$ cat config.mk
export PLATFORM = ihp-sg13g2
export DESIGN_NAME = instr_fetch_unit
export DESIGN_NICKNAME = d
export VERILOG_FILES = /design/src/rtl/instr_fetch_unit_pkg.sv /design/src/rtl/instr_fetch_unit_field_split.sv /design/src/rtl/instr_fetch_unit.sv
export SDC_FILE = /design/constraint.sdc
export NUM_CORES = 1
export LEC_CHECK = 0
export ABC_CLOCK_PERIOD_IN_PS = 4000
export CAP_MARGIN = 30
export CORE_ASPECT_RATIO = 1.5
export CORE_UTILIZATION = 35
export DETAILED_ROUTE_END_ITERATION = 12
export DONT_BUFFER_PORTS = 1
export HOLD_SLACK_MARGIN = 0.05
export PLACE_DENSITY_LB_ADDON = 0.1
export REMOVE_ABC_BUFFERS = 1
export SYNTH_ARGS = -nofsm -noshare
export SYNTH_HDL_FRONTEND = slang
export SYNTH_HIERARCHICAL = 1
export SYNTH_SLANG_ARGS = --single-unit
$ cat constraint.sdc
create_clock -name clk -period 4 [get_ports clk]
set_clock_uncertainty 0.15 [all_clocks]
set_input_delay 0.4 -clock clk [delete_from_list [all_inputs] [get_ports clk]]
set_output_delay 0.4 -clock clk [all_outputs]
set_load 0.005 [all_outputs]
$ cat src/rtl/instr_fetch_unit_pkg.sv
// Shared definitions for the fetch unit and its neighbours: FSM encoding, reset PC
// and the instruction field positions also used by the NPC and control blocks.
package instr_fetch_unit_pkg;

    localparam int unsigned PC_W    = 30;
    localparam int unsigned INSTR_W = 32;

    localparam logic [PC_W-1:0] DEF_RESET_PC = 30'h0000_0C00;

    typedef enum logic [1:0] {
        ST_IDLE   = 2'd0,
        ST_FETCH  = 2'd1,
        ST_VALID  = 2'd2,
        ST_HALTED = 2'd3
    } state_t;

    // Instruction field positions (MIPS-style encoding)
    localparam int unsigned OP_MSB     = 31;
    localparam int unsigned OP_LSB     = 26;
    localparam int unsigned RS_MSB     = 25;
    localparam int unsigned RS_LSB     = 21;
    localparam int unsigned RT_MSB     = 20;
    localparam int unsigned RT_LSB     = 16;
    localparam int unsigned RD_MSB     = 15;
    localparam int unsigned RD_LSB     = 11;
    localparam int unsigned SHAMT_MSB  = 10;
    localparam int unsigned SHAMT_LSB  = 6;
    localparam int unsigned FUNC_MSB   = 5;
    localparam int unsigned FUNC_LSB   = 0;
    localparam int unsigned IMM_MSB    = 15;
    localparam int unsigned IMM_LSB    = 0;
    localparam int unsigned TARGET_MSB = 25;
    localparam int unsigned TARGET_LSB = 0;

    localparam int unsigned OP_W     = OP_MSB - OP_LSB + 1;
    localparam int unsigned REG_W    = RS_MSB - RS_LSB + 1;
    localparam int unsigned FUNC_W   = FUNC_MSB - FUNC_LSB + 1;
    localparam int unsigned IMM_W    = IMM_MSB - IMM_LSB + 1;
    localparam int unsigned TARGET_W = TARGET_MSB - TARGET_LSB + 1;

endpackage

$ cat src/rtl/instr_fetch_unit_field_split.sv
// Combinational slicer from an instruction word to its decode fields.
module instr_field_split
    import instr_fetch_unit_pkg::*;
(
    input  logic [INSTR_W-1:0]  instr,
    output logic [OP_W-1:0]     op,
    output logic [REG_W-1:0]    rs,
    output logic [REG_W-1:0]    rt,
    output logic [REG_W-1:0]    rd,
    output logic [REG_W-1:0]    shamt,
    output logic [FUNC_W-1:0]   func,
    output logic [IMM_W-1:0]    imm16,
    output logic [TARGET_W-1:0] target
);

    assign op     = instr[OP_MSB:OP_LSB];
    assign rs     = instr[RS_MSB:RS_LSB];
    assign rt     = instr[RT_MSB:RT_LSB];
    assign rd     = instr[RD_MSB:RD_LSB];
    assign shamt  = instr[SHAMT_MSB:SHAMT_LSB];
    assign func   = instr[FUNC_MSB:FUNC_LSB];
    assign imm16  = instr[IMM_MSB:IMM_LSB];
    assign target = instr[TARGET_MSB:TARGET_LSB];

endmodule

$ cat src/rtl/instr_fetch_unit.sv
// Architectural PC holder: fetches one instruction per executed instruction over
// a req/ack handshake and loads the NPC result when the core advances.
module instr_fetch_unit
    import instr_fetch_unit_pkg::*;
#(
    parameter logic [PC_W-1:0] RESET_PC = DEF_RESET_PC,
    parameter int unsigned     CNT_W    = 32
) (
    input  logic                clk,
    input  logic                rst_n,
    input  logic [PC_W-1:0]     npc_in,
    input  logic                advance,
    input  logic                halt,
    output logic                imem_req,
    output logic [PC_W-1:0]     imem_addr,
    input  logic                imem_ack,
    input  logic [INSTR_W-1:0]  imem_rdata,
    output logic [PC_W-1:0]     pc_out,
    output logic [INSTR_W-1:0]  instr,
    output logic                instr_valid,
    output logic [OP_W-1:0]     op,
    output logic [FUNC_W-1:0]   func,
    output logic [REG_W-1:0]    rs,
    output logic [REG_W-1:0]    rt,
    output logic [REG_W-1:0]    rd,
    output logic [REG_W-1:0]    shamt,
    output logic [IMM_W-1:0]    imm16,
    output logic [TARGET_W-1:0] target,
    output logic                halted,
    output logic [CNT_W-1:0]    retired
);

    state_t state, state_nxt;
    logic   req_nxt, valid_nxt, halted_nxt;

    always_ff @(posedge clk or negedge rst_n) begin
        if (!rst_n) state <= ST_IDLE;
        else        state <= state_nxt;
    end

    always_comb begin
        state_nxt = state;
        case (state)
            ST_IDLE:   state_nxt = ST_FETCH;
            ST_FETCH:  if (imem_ack) state_nxt = ST_VALID;
            ST_VALID:  if (advance)  state_nxt = halt ? ST_HALTED : ST_FETCH;
            ST_HALTED: state_nxt = ST_HALTED;
            default:   state_nxt = ST_IDLE;
        endcase
    end

    // Status outputs are decoded from the next state so the flops line up with the state register
    always_comb begin
        req_nxt    = 1'b0;
        valid_nxt  = 1'b0;
        halted_nxt = 1'b0;
        case (state_nxt)
            ST_FETCH:  req_nxt    = 1'b1;
            ST_VALID:  valid_nxt  = 1'b1;
            ST_HALTED: halted_nxt = 1'b1;
            default:   ;
        endcase
    end

    always_ff @(posedge clk or negedge rst_n) begin
        if (!rst_n) begin
            imem_req    <= 1'b0;
            instr_valid <= 1'b0;
            halted      <= 1'b0;
            pc_out      <= RESET_PC;
            instr       <= '0;
            retired     <= '0;
        end else begin
            imem_req    <= req_nxt;
            instr_valid <= valid_nxt;
            halted      <= halted_nxt;
            if (state == ST_FETCH && imem_ack) begin
                instr <= imem_rdata;
            end
            // npc_in is taken verbatim; any PC wrap is the NPC block's job
            if (state == ST_VALID && advance) begin
                pc_out  <= npc_in;
                retired <= retired + CNT_W'(1);
            end
        end
    end

    assign imem_addr = pc_out;

    instr_field_split u_field_split (
        .instr  (instr),
        .op     (op),
        .rs     (rs),
        .rt     (rt),
        .rd     (rd),
        .shamt  (shamt),
        .func   (func),
        .imm16  (imm16),
        .target (target)
    );

endmodule

Word level (Yosys, flattened, before mapping)
Index checks and enable logic that the tools add are counted.
{"block": "totals", "elab_cells": 24, "ff_bits": 99}
{"block": "classes", "n_reduce_logical": 3, "mux": 7, "n_addsub": 1, "eq_ne": 6}
{"operator": "32-bit by 1-bit adder with 32-bit output (second input constant)", "count": 1}
{"operator": "2-bit equality test (second input constant)", "count": 4}
{"operator": "2-bit one-hot mux with 4 select lines", "count": 1}
{"operator": "2-bit 2-to-1 mux", "count": 3}
{"operator": "2-bit by 1-bit equality test with 1-bit output (second input constant)", "count": 2}
{"operator": "1-bit 2-to-1 mux", "count": 3}
{"operator": "1-bit logical AND", "count": 2}
{"operator": "2-bit zero test", "count": 1}

Depth between registers and ports, before layout
Gate-level depths: netlist (run 1).
{"block": "depth", "depth_word": 5, "depth_mapped": 7, "mapped_depth_nobuf": 5}

Modules after synthesis
Netlist (run 1), hierarchy kept.
{"module": "instr_fetch_unit", "cells_per_inst": 309, "n_inst": 1, "area_each_um2": 7399.1}
{"module": "instr_field_split", "cells_per_inst": 74, "n_inst": 1, "area_each_um2": 537.1}

Worst setup path after synthesis (run 1)
No wires, ideal clock.
{"block": "synth_timing", "path_type": "input -> register", "start": "in advance", "end": "reg retired[30]", "setup_time_ns": 0.123, "path_stages": 6, "arrival_ns": 1.268, "path_buffers": 1, "required_ns": 3.727, "slack_ns": 2.460, "path_cell_list": "nand3b_1 > buf_4 > or3_1 > nor4_2 > nand4_1 > xnor2_1"}
{"block": "synth_between", "elab_chain_cells": 1}
{"element": "start: declaration", "line_no": "instr_fetch_unit.sv:12", "rtl": "input logic advance,"}
{"element": "1-bit logical AND", "line_no": "instr_fetch_unit.sv:81", "rtl": "if (state == ST_VALID && advance) begin"}
{"element": "end signal: assignment", "line_no": "instr_fetch_unit.sv:83", "rtl": "retired <= retired + CNT_W'(1);"}
{"element": "end: declaration", "line_no": "instr_fetch_unit.sv:30", "rtl": "output logic [CNT_W-1:0] retired"}
No other way between the ends.
A chain may end at the register's enable or synchronous reset.

Worst setup path after layout (run 1)
{"block": "layout_timing", "start": "reg state[1]", "end": "reg retired[26]"}
{"block": "layout_between", "elab_chain_cells": 2}
{"element": "start: declaration", "line_no": "instr_fetch_unit.sv:33", "rtl": "state_t state, state_nxt;"}
{"element": "start signal: assignment", "line_no": "instr_fetch_unit.sv:38", "rtl": "else state <= state_nxt;"}
{"element": "2-bit equality test", "line_no": "instr_fetch_unit.sv:81"}
{"element": "1-bit logical AND", "line_no": "instr_fetch_unit.sv:81"}
No other way between the ends.

==> metrics list, run 1 <==
- Outcome: finished with violations
* Violations in the final reports: fanout limit
- CP Data Arrival Time: approximately 2000 ps
- Hold timing on the final database bottoms out at a slack of 64.6 ps.
- Sequential cells were found to cover 61.1% of the synthesized design area.
- Final design instance area without fill: 0.00824 mm²
* Share of cells above drive strength 1: 5.86%
- Power spread over the standard cell area amounts to 321 mW/mm².
* Syn. warnings: 4
- Peak supply drop: 0.00278 V
* Depth of the worst register-to-register path: 6
- Die X: 158 µm
- Counting flops and latches in the post-synthesis netlist gives 99.
- The multi-input combinational cells in the finished layout cover a total of ~0.0022 mm².
- Setup violations remaining at the end of the flow were counted as 0.
- The floorplan step defined a core boundary enclosing between 0.02 and 0.025 mm².
- Fillers: about 1300
* Routability congestion estimate from global placement: 0.527
- Metal3 WL: about 6.6 mm
* TritonCTS sink count: 99
- In this run the top signal layer used is Metal4.
- The count of endpoints failing hold in the final timing report came to 0.
* Wire length on Metal4: 58 µm
- The worst path in the final design needs a cycle of 2000 ps, including I/O delays and setup.
- Final critical-path setup slack: 2000 ps
* Effective utilization at floorplan: 35.7%
- Top-Level Pins: 268
* Top area cells in the synthesized netlist: sg13g2_dfrbpq_1 (61%), sg13g2_mux2_1 (14%), sg13g2_buf_1 (10%), sg13g2_xnor2_1 (4.2%), sg13g2_xor2_1 (1.6%)
* Startpoint of the lowest-slack register-to-register path: state[1]
- Commonest non-fill, non-tap cell in the layout: sg13g2_dfrbpq_1
- In this run, placement finished with an instance count of 279.
- TritonCTS built the clock tree.
* Setup repair after global routing missed its margin: false
- After routing, the total negative slack on setup checks comes to 0 ps.
- Post-DRT Antenna Nets: 0
* Number of pins with negative max-slew slack in the final report: 0
* Rel. slew slack: 84.6%
- Across all register-to-register paths, the minimum setup slack is about 2000 ps.
- For this block, the routed nets add up to approximately 14 mm of wire.
- Top cell type's share of synthesized area: approximately 61%
- The critical path in this run is classified as reg -> reg.
- Most frequent cells in the layout: sg13g2_dfrbpq_1 (99), sg13g2_mux2_1 (60), sg13g2_inv_1 (28)
- In this run, CTS created clock tree buffers numbering 17.
- STA classifies the critical path endpoint as a flop.
* Pwr Total: 2.64 mW
- In this run the worst path has a maximum fanout of 7.
- Final core occ: 37.1%
- Number of vias in the routed layout: 2181
* Die Footprint: 0.0347 mm²
- Compared with the post-synthesis result, the final layout area differs by 3.82%.
* Iteration-0 DRC count of the detailed router: 74
* Pins over their fanout limit: 1
* Slew at the pin closest to its max-slew limit: 387 ps
* Clock tree root buffer cell: sg13g2_buf_8
* Worst reg2reg path endpoint: retired[26]
- Initial antenna violation count: 0
* Worst min-delay path class: in -> async
* Area used by sequential logic in the layout: 0.00485 mm²
- Total global routing overflow: 0
* Max Fclk: 0.501 GHz
* Total global routing track utilization: approximately 5.3%
- For this run, design rule violations remaining after detail routing come to 0.
- Total Nets Final: 380
- The worst setup path is launched from a flop.
* Post-synth top area cell: sg13g2_dfrbpq_1
* Worst setup timing slack at the placement stage: 1750 ps
- Clock latency at the later pin of the worst-skew pair: 290 ps
- Counting every instance in the synthesized netlist gives 383.
- Number of input and output port buffers inserted: 0
* Via/cell ratio: 6.73
- Largest buffer count on any clock path: 2
- Syn Area/Cell: 20.7 µm²
- Excluding fillers, the count of instances in the completed layout stands at 324.
- After floorplanning, the core was divided into 48 placement rows.
* Count of H-tree levels built during CTS: 4
* Global-route wire length before repair: 19.7 mm
- The wire-length estimate of the detail-placed layout is 10.2 mm.
- Clock-pin slew was measured on the worst setup and hold paths at 30 ps.
- Vias in the first global route: 2382
- After detailed placement, the total cell area comes to 0.00717 mm².
* Maximum number of pins on one net before global-route repair: 100
- Counting distinct cell types in the post-synthesis netlist gives 21.
- WL Metal2: 7.01 mm
* Overall die height: between 200 and 250 µm
- Summing every instance area after synthesis gives 0.00794 mm².
- Crit. Startpoint: state[1]
- After detailed routing, the average wire length per cell comes to 42.1 µm.
* Ratio of final minimum period to clock period: 49.9%
- The first detailed-routing pass took 4 iterations.
* Number of tap instances: 0
- Number of violations of the max-capacitance limit: 0
* Data required time of the worst path: 4010 ps
* Leak: 934 nW
- The repair_antennas step left the layout with diodes totalling 0.
Yosys cell counts:
library cell     instances
sg13g2_nor4_1            2
sg13g2_o21ai_1           5
sg13g2_nand3_1           8
sg13g2_inv_1            15
sg13g2_buf_1           113
sg13g2_nor4_2            2
sg13g2_nor2_1            7
sg13g2_nand2b_1          1
sg13g2_buf_4             1
sg13g2_nand2_1          13
sg13g2_mux2_1           60
sg13g2_dfrbpq_1         99
sg13g2_and4_1            5
sg13g2_and3_1            1
sg13g2_xnor2_1          23
sg13g2_nor3_1            6
sg13g2_and2_1            4
sg13g2_xor2_1            9
sg13g2_nand4_1           6
sg13g2_nand3b_1          2
sg13g2_or3_1             1
worst max-delay path by stage:
stage                              to  slack, ps  cells past startpoint
after floorplan           retired[26]       1280                      5
after global placement    retired[26]       1810                      6
after detailed placement  retired[26]       1750                      6
after CTS                 retired[26]       1900                      6
after global routing      retired[26]       1740                      6
final                     retired[26]       2000                      6
critical path: stages (launching register included):
cell and delay [ps]:
sg13g2_dfrbpq_1 210, sg13g2_nand3b_1 300, sg13g2_buf_1 220, sg13g2_nor4_2 210
sg13g2_nand4_1 400, sg13g2_nor4_1 240, sg13g2_xor2_1 140
metal layers:
| metal | up-vias | GRT usage [%] |
|---|---|---|
| Metal1 | 1118 | - |
| Metal4 | 0 | 0.0254 |
| Metal3 | 14 | 8.92 |
| Metal2 | 1049 | 12.5 |
| Metal5 | - | 0 |
power breakdown:
group	internal [mW]	switching [mW]	total, mW
Sequential	1.52	0.116	1.64
Combinational	0.0691	0.0241	0.0933
Clock	0.608	0.302	0.911
Total	2.20	0.443	2.64
timing repair:
action,4_1_cts,5_1_grt
resized for setup,0,0
hold buffers,2,13
endpoints found under the hold margin,2,13
setup buffers,0,0
sequential cells by signal, indices dropped and copies added, names as in the netlist:
name and count:
instr 32, retired 32, instr_valid 1, imem_req 1
imem_addr 30, state 2, halted 1
area by class of cell:
type	count	area share [%]
clock buffers	17	9.09
repair buffers	25	3.85
multi-input cells	155	26.3
flip-flops and latches	99	58.9
inverters	15	0.991
clock inverters	13	0.859
logic make-up after synthesis:
logic type                after synthesis  synth area share [%]
muxes                                  60                  13.7
AOI/OAI and AO/OA                       5                 0.572
and+or+nand+nor                        58                  7.20
xor gates and xnor gates               32                  5.85
DFF                                    99                  61.1
buffers and inverters                 129                  11.5
(Power assumes the default switching activity.)
==> run 2, diff against run 1 <==
--- a/config.mk
+++ b/config.mk
@@ -5,7 +5,7 @@
 export SDC_FILE = /design/constraint.sdc
 export NUM_CORES = 1
 export LEC_CHECK = 0
-export ABC_CLOCK_PERIOD_IN_PS = 4000
+export ABC_CLOCK_PERIOD_IN_PS = 1900
 export CAP_MARGIN = 30
 export CORE_ASPECT_RATIO = 1.5
 export CORE_UTILIZATION = 35
==> constraint.sdc (replaced) <==
create_clock -name clk -period 1.9 [get_ports clk]
set_clock_uncertainty 0.15 [all_clocks]
set_input_delay 0.19 -clock clk [delete_from_list [all_inputs] [get_ports clk]]
set_output_delay 0.19 -clock clk [all_outputs]
set_load 0.005 [all_outputs]
==> run 2 against run 1 <==
The run ends with hold timing, fanout limit unresolved. Wire length up 5.1%. Worst setup slack got worse by 1800 ps. Sequential power increased by 110%. Critical path depth decreased by 1. Clock power is 110% higher.
==> metrics list, run 2 (synthesis results as in run 1) <==
- Worst min-delay path class: in -> async
* Global routing usage on Metal4: less than 1%
- Floorplan core area: between 0.02 and 0.025 mm²
- Violations in the final reports: hold timing, fanout limit
- The critical path in this run is classified as reg -> reg.
- The number of hold buffers added after CTS was 66.
- In this run, the clock network consumes about a third of the power.
- Peak supply drop: 0.00953 V
- Count of H-tree levels built during CTS: 4
* Vias in the first global route: 2630
- Setup repair after global routing left no endpoint under its margin.
- The global routing stage identified its most utilized layer as Metal2.
- Across all register-to-register paths, the minimum setup slack is 250 ps.
- Sequential cells account for 61.3% of the total power.
- For this block, the initial DRC count from the detailed router was 60.
* Residual DRC: 0
- The worst setup path is captured at a flop.
* WL final: 14.3 mm
* Clock buffers created by TritonCTS: 17
* Worst reg2reg path endpoint: retired[26]
- No sink is reached through more buffers than the 2 on the longest clock path.
- Wire segments on Metal3 add up to approximately 6.8 mm in the final route.
- Clock tree synthesis selected as its root buffer the cell sg13g2_buf_8.
* Worst setup timing slack at the placement stage: slightly above 200 ps
* TritonCTS sink count: 99
* Pins over their fanout limit: 1
- Leak: 898 nW
- Rel. slew slack: a little over four fifths
* Placement Rows: 48
- Net switching is 16.7% of the power.
- Wire length on Metal4: approximately 60 µm
* Routability congestion estimate from global placement: 0.528
* Total global routing overflow: 0
* Commonest non-fill, non-tap cell in the layout: sg13g2_dfrbpq_1
- Relative area change from synthesis to final layout: 14.6%
- The worst register-to-register path begins at retired[13].
* Crit. Startpoint: retired[13]
* Antenna diode count: 0
* Max Fclk: 0.605 GHz
- Post-CTS timing repair inserted 0 buffers for setup.
- Metal3 global-route usage: 9.15%
- The routed design could run at a clock period as short as 1650 ps.
* Outcome: finished with violations
- In this run the worst setup path terminates at retired[26].
- In the final design database the tool counted 434 nets.
- Across the whole layout, storage elements account for 0.00485 mm².
- P_sw: 0.940 mW
- Number of tap instances: 0
- Share of power burned in combinational logic: 4.7%
* Top-Level Pins: 268
- In this run, post-CTS repair resized a total of 0 instances.
* Area of the multi-input gates: 0.00217 mm²
* Die Footprint: around 0.035 mm²
* Share of cells above drive strength 1: 5.56%
- Buffers placed on the I/O ports in this run total 0.
- The initial antenna violation count was 0.
* Internal cell power: 4.69 mW
* Clock latency at the later pin of the worst-skew pair: ~290 ps
* Global-route wire length before repair: between 20 and 25 mm
- CTS tree: built
* Number of pins with negative max-slew slack in the final report: 0
- HPWL after detailed placement: 10.2 mm
* Overall die height: 219 µm
- Counting cells, the worst reg-to-reg path comes to 5.
* Number of iterations in the first detailed-routing pass: 4
- At the pin with the least slew margin, the transition time is 384 ps.
* Number of violations of the max-capacitance limit: 0
- At the worst endpoint, the required time is between 1500 and 2000 ps.
- Clock-pin slew was measured on the worst setup and hold paths at 30 ps.
* Via/cell ratio: between 6 and 7
- Total global routing track utilization: 5.53%
* Ratio of final minimum period to clock period: 87.1%
* Routed wirelength normalized by instance count: 37.9 µm
* Pwr Total: 5.63 mW
- Hold Slack: -150 ps
- The die is between 150 and 200 µm wide.
* Final critical-path setup slack: 246 ps
- Most frequent cells in the layout: sg13g2_dfrbpq_1 (99), sg13g2_dlygate4sd3_1 (66), sg13g2_mux2_1 (60)
- Summed over all failing endpoints, the final setup total negative slack is 0 ps.
- In the final routing, the length of wire on Metal2 measures about 7.4 mm.
* Maximum number of pins on one net before global-route repair: 100
- STA puts the critical path data arrival time at 1670 ps.
* Crit path max fanout: 7
- The filler cells instantiated in the layout total 1272.
- Post-DRT Antenna Nets: 0
* Number of vias in the routed layout: about 2400
- STA classifies the critical path startpoint as a flop.
- Final Setup Violations: 0
- Metal2 Usage GRT: around an eighth
* Hold violation total from the final report: 99
- Power per Cell Area: 619 mW/mm²
- The initial utilization of the core area, before any placement, comes to 35.7%.
-- run 2: cell count changes in the layout (fill, tap and decap cells not counted), sizes merged --
cell and delta:
buf +3, dlygate4sd3 +51
-- run 2: final cells by class --
| cell class | count | area share (%) |
|---|---|---|
| flip-flops and latches | 99 | 53.3 |
| multi-input cells | 155 | 23.9 |
| repair buffers | 79 | 12.9 |
| clock buffers | 17 | 8.24 |
| inverters | 15 | 0.897 |
| clock inverters | 13 | 0.778 |
-- run 2: stage by stage --
stage	instances	instance area, µm²	util (%)	hold slack (ps)
after floorplan	269	7100	-	113
after global placement	282	7200	32.4	124
after detailed placement	282	7200	32.4	128
after CTS	378	9100	41.0	-142
after global routing	378	9100	41.0	-162
final	378	9100	41.0	-150
-- run 2: critical path: stages, from the launching register on --
cell             delay (ps)
sg13g2_dfrbpq_1         240
sg13g2_nand3_1          210
sg13g2_nor4_1           200
sg13g2_nand4_1          380
sg13g2_nor4_1           220
sg13g2_xor2_1           140
-- run 2: power by group through the flow --
stage	registers (mW)	logic [mW]	clock network (mW)
after global placement	3.49	0.173	0
after floorplan	3.40	0.157	0
after global routing	3.51	0.291	2.04
final	3.45	0.266	1.91
after CTS	3.47	0.269	1.97
after detailed placement	3.49	0.178	0
-- run 2: worst min-delay path by stage --
stage	startpoint	to	depth (start not counted)
2_1_floorplan	imem_addr[10]	imem_addr[10]	2
3_3_place_gp	imem_addr[11]	imem_addr[11]	2
3_5_place_dp	npc_in[10]	imem_addr[10]	1
4_1_cts	rst_n	instr[18]	0
5_1_grt	rst_n	instr[18]	0
6_report	rst_n	instr[18]	0
-- run 2: layer usage --
layer,part of all wire [%],vias to the layer above
Metal1,-,1221
Metal2,52,1146
Metal4,0.42,0
Metal3,48,15
Metal5,0,-
==> run 3, diff against run 2 <==
--- a/config.mk
+++ b/config.mk
@@ -16,5 +16,4 @@
 export REMOVE_ABC_BUFFERS = 1
 export SYNTH_ARGS = -nofsm -noshare
 export SYNTH_HDL_FRONTEND = slang
-export SYNTH_HIERARCHICAL = 1
 export SYNTH_SLANG_ARGS = --single-unit
==> run 3 against run 2 <==
Total power rose by 0.81%. Count of clock-buffer cells in the layout did not move. Cell count shrank 0.26%. Utilization rose by 0.29 points. The flow finishes with violations (fanout limit). Clock power barely moved. Maximum frequency up 0.64%. Global-route usage grew 0.31 points. Register-to-register slack barely moved. Worst setup slack improved by 11 ps. Wire length up 6.5%. Flip-flop and latch count is the same.
==> metrics list, run 3 <==
* Crit path max-delay family: simple AND/OR/NAND/NOR gates
* Floorplan core area: 0.0222 mm²
- Count of H-tree levels built during CTS: 4
- Of the cells placed in the final design, the portion with a size suffix greater than 1 is roughly 5.3%.
* Leak: 898 nW
* Number of input and output port buffers inserted: 0
- Depth of the worst hold-timing path: 2
- Maximum number of pins on one net before global-route repair: 100
- Cell types with the highest counts after synthesis: sg13g2_buf_1 (112), sg13g2_dfrbpq_1 (99), sg13g2_mux2_1 (60)
- In this run the tightest slew margin relative to its limit is 79.4%.
- Metal3 WL: 7.47 mm
* Area of the multi-input gates: 0.00221 mm²
* Final critical delay including setup and external delays: 1640 ps
- Cell with the most instances after synthesis: sg13g2_buf_1
- Die X: roughly 160 µm
- CP Class: reg -> reg
- Depth of the worst register-to-register path: 5
- Sorting the synthesized cells by area gives the leading types as sg13g2_dfrbpq_1 (61%), sg13g2_mux2_1 (14%), sg13g2_buf_1 (10%), sg13g2_xnor2_1 (3.7%), sg13g2_xor2_1 (2.2%).
- Clock latency at the later pin of the worst-skew pair: 290 ps
- The worst path uses a little under 90% of the clock period.
- Synthesis instantiated 23 different standard cells from the library.
- Critical path depth: 5
* Syn. warnings: 1
* Slowest cell delay on critical path: 400 ps
- Post-CTS setup-driven buffer insertion count: 0
- Number of pins with negative max-slew slack in the final report: 0
- Setup violations remaining at the end of the flow were counted as 0.
- Number of vias in the routed layout: 2488
- Setup repair after global routing left no endpoint under its margin.
* Number of buffers and inverters on the critical path: 1
- Averaged over all synthesized cells, the footprint is 20.9 µm².
* Routability congestion estimate from global placement: ~0.54
- At the pin with the least slew margin, the transition time is 516 ps.
- The flow ran to the end, but the final reports show violations.
- WL Metal2: 7.70 mm
* Violations in the final reports: fanout limit
- For this run, design rule violations remaining after detail routing come to 0.
* Crit path max fanout: 8
* CTS tree: built
* Data required time of the worst path: between 1500 and 2000 ps
* Commonest non-fill, non-tap cell in the layout: sg13g2_dfrbpq_1
- For this run, the detailed router's first-pass iteration total came to 4.
- Post-synth top flop: sg13g2_dfrbpq_1
- The signal on the critical path passes through nand4_1 > nor4_2 > buf_1 > nand3b_1 > xnor2_1.
* HPWL after detailed placement: 10.6 mm
- In the final design database the tool counted 433 nets.
- The largest individual stage delay along the critical path comes from the cell sg13g2_nor4_2.
- Syn Inst Count: 379
- Total global routing track utilization: 5.84%
* Kind of end point of the critical path: flop
* Flip-flop and latch count after synthesis: 99
- Total global routing overflow: 0
- For this block, the routed nets add up to 15.3 mm of wire.
- Global-route wire length before repair: 22.0 mm
- Fillers: 1259
- Counting the buffers created by CTS gives 17.
- Clock tree root buffer cell: sg13g2_buf_8
- Post-synth design cell area: roughly 0.0079 mm²
* Post-DRT Antenna Nets: 0
* Top-Level Pins: around 270
* Overall die height: 219 µm
* Worst setup timing slack at the placement stage: approximately 280 ps
- Across the placement rows, the number of tap cells is 0.
- The die covers between 0.03 and 0.04 mm².
- Initial antenna violation count: 0
- Post-synth top area cell: sg13g2_dfrbpq_1
- Number of violations of the max-capacitance limit: 0
- Via/cell ratio: 6.60
* Sequential cell area fraction in the yosys report: between 60 and 70%
- Pins over their fanout limit: 3
* Placement Rows: 48
- In the detailed route, the total length drawn on Metal4 is around 80 µm.
* Top cell type's share of synthesized area: 61.2%
- Area used by sequential logic in the layout: slightly below 0.005 mm²
- Final critical-path setup slack: 256 ps
- The initial utilization of the core area, before any placement, comes to 35.7%.
* Hold violation total from the final report: 0
* TritonCTS sink count: 99
- Power per Cell Area: 620 mW/mm²
* Pwr Total: ~5.7 mW
- Setup crit start kind: flop
- The clock passes through at most 2 buffers.
* Routed wirelength normalized by instance count: between 40 and 50 µm
- CP Data Arrival Time: approximately 1700 ps
- Antenna diode count: 0
- In the layout the commonest cells are sg13g2_dfrbpq_1 (99), sg13g2_dlygate4sd3_1 (67), sg13g2_mux2_1 (60).
- Topmost layer with routed signal wires: Metal4
- For this block, the initial DRC count from the detailed router was 58.
* Worst min-delay path class: in -> reg
- Timing would allow up to 0.608 GHz.
* Relative area change from synthesis to final layout: 15.5%
- Clock transition time at the flip-flop clock pins of the worst setup and hold paths: ~30 ps
* Vias in the first global route: between 2000 and 3000
- Peak supply drop: 0.0167 V
==> run 3: changes by cell type in the layout (fill, tap and decap cells not counted), moves of 3 or more <==
cell,before,now
sg13g2_inv_1,28,20
sg13g2_nand4_1,6,14
sg13g2_and4_1,5,1
sg13g2_nand2_1,13,9
sg13g2_nor2_1,7,3
sg13g2_buf_1,11,14
sg13g2_nor3_1,6,9
sg13g2_xnor2_1,23,20
sg13g2_xor2_1,9,12
==> run 3: worst reg2reg max path, stage delays in order (launching register included) <==
cell,delay (ps)
sg13g2_dfrbpq_1,250
sg13g2_nand4_1,340
sg13g2_nor4_2,400
sg13g2_buf_1,180
sg13g2_nand3b_1,110
sg13g2_xnor2_1,100
==> run 3: cells by family after synthesis <==
group                     Yosys count  synth area share, %
buffers and inverters             121                 11.0
and+or+nand+nor                    61                 7.62
xor gates and xnor gates           32                 5.86
AOI/OAI and AO/OA                   6                0.686
muxes                              60                 13.7
DFF                                99                 61.2
==> run 3: worst paths after layout <==
| path | startpoint | end | slack (ps) |
|---|---|---|---|
| worst max-delay path | retired[1] | retired[14] | 260 |
| worst min-delay path | imem_ack | instr_valid | 80 |
| worst max register to register | retired[1] | retired[14] | 260 |
| worst min register to register | imem_addr[11] | imem_addr[11] | 130 |
| max in group asynchronous | rst_n | imem_addr[10] | 660 |
| min in group asynchronous | rst_n | instr[14] | 700 |
==> run 3: report_power, final <==
part	internal, mW	switching [mW]
combinational	0.205	0.0943
clock	1.28	0.629
sequential	3.22	0.248
total	4.70	0.971
==> run 3: what timing repair did <==
action,in CTS,in global routing
resized for setup,0,0
endpoints found under the setup margin,0,0
hold endpoints to repair,166,86
hold buffers,66,2
==> run 3: routing by layer <==
layer	up-vias	track usage [%]
Metal5	-	0
Metal4	0	0.0382
Metal3	28	9.89
Metal2	1217	13.7
Metal1	1243	-
==> run 3: metrics by stage <==
stage	instance area, µm²	utilization (%)	std cells	hold slack, ps	setup TNS [ps]
2_1_floorplan	7100	-	265	113	-13390
3_3_place_gp	7200	32.4	279	125	0
3_5_place_dp	7200	32.4	279	126	0
4_1_cts	9100	41.0	375	-136	0
5_1_grt	9160	41.3	377	96.8	0
6_report	9160	41.3	377	76.6	0
==> run 3: layout make-up <==
class	count	share of cell area, %
Clock buffer	17	8.18
Inverter	7	0.416
Sequential cell	99	52.9
Multi-Input combinational cell	159	24.1
Timing Repair Buffer	82	13.5
Clock inverter	13	0.772
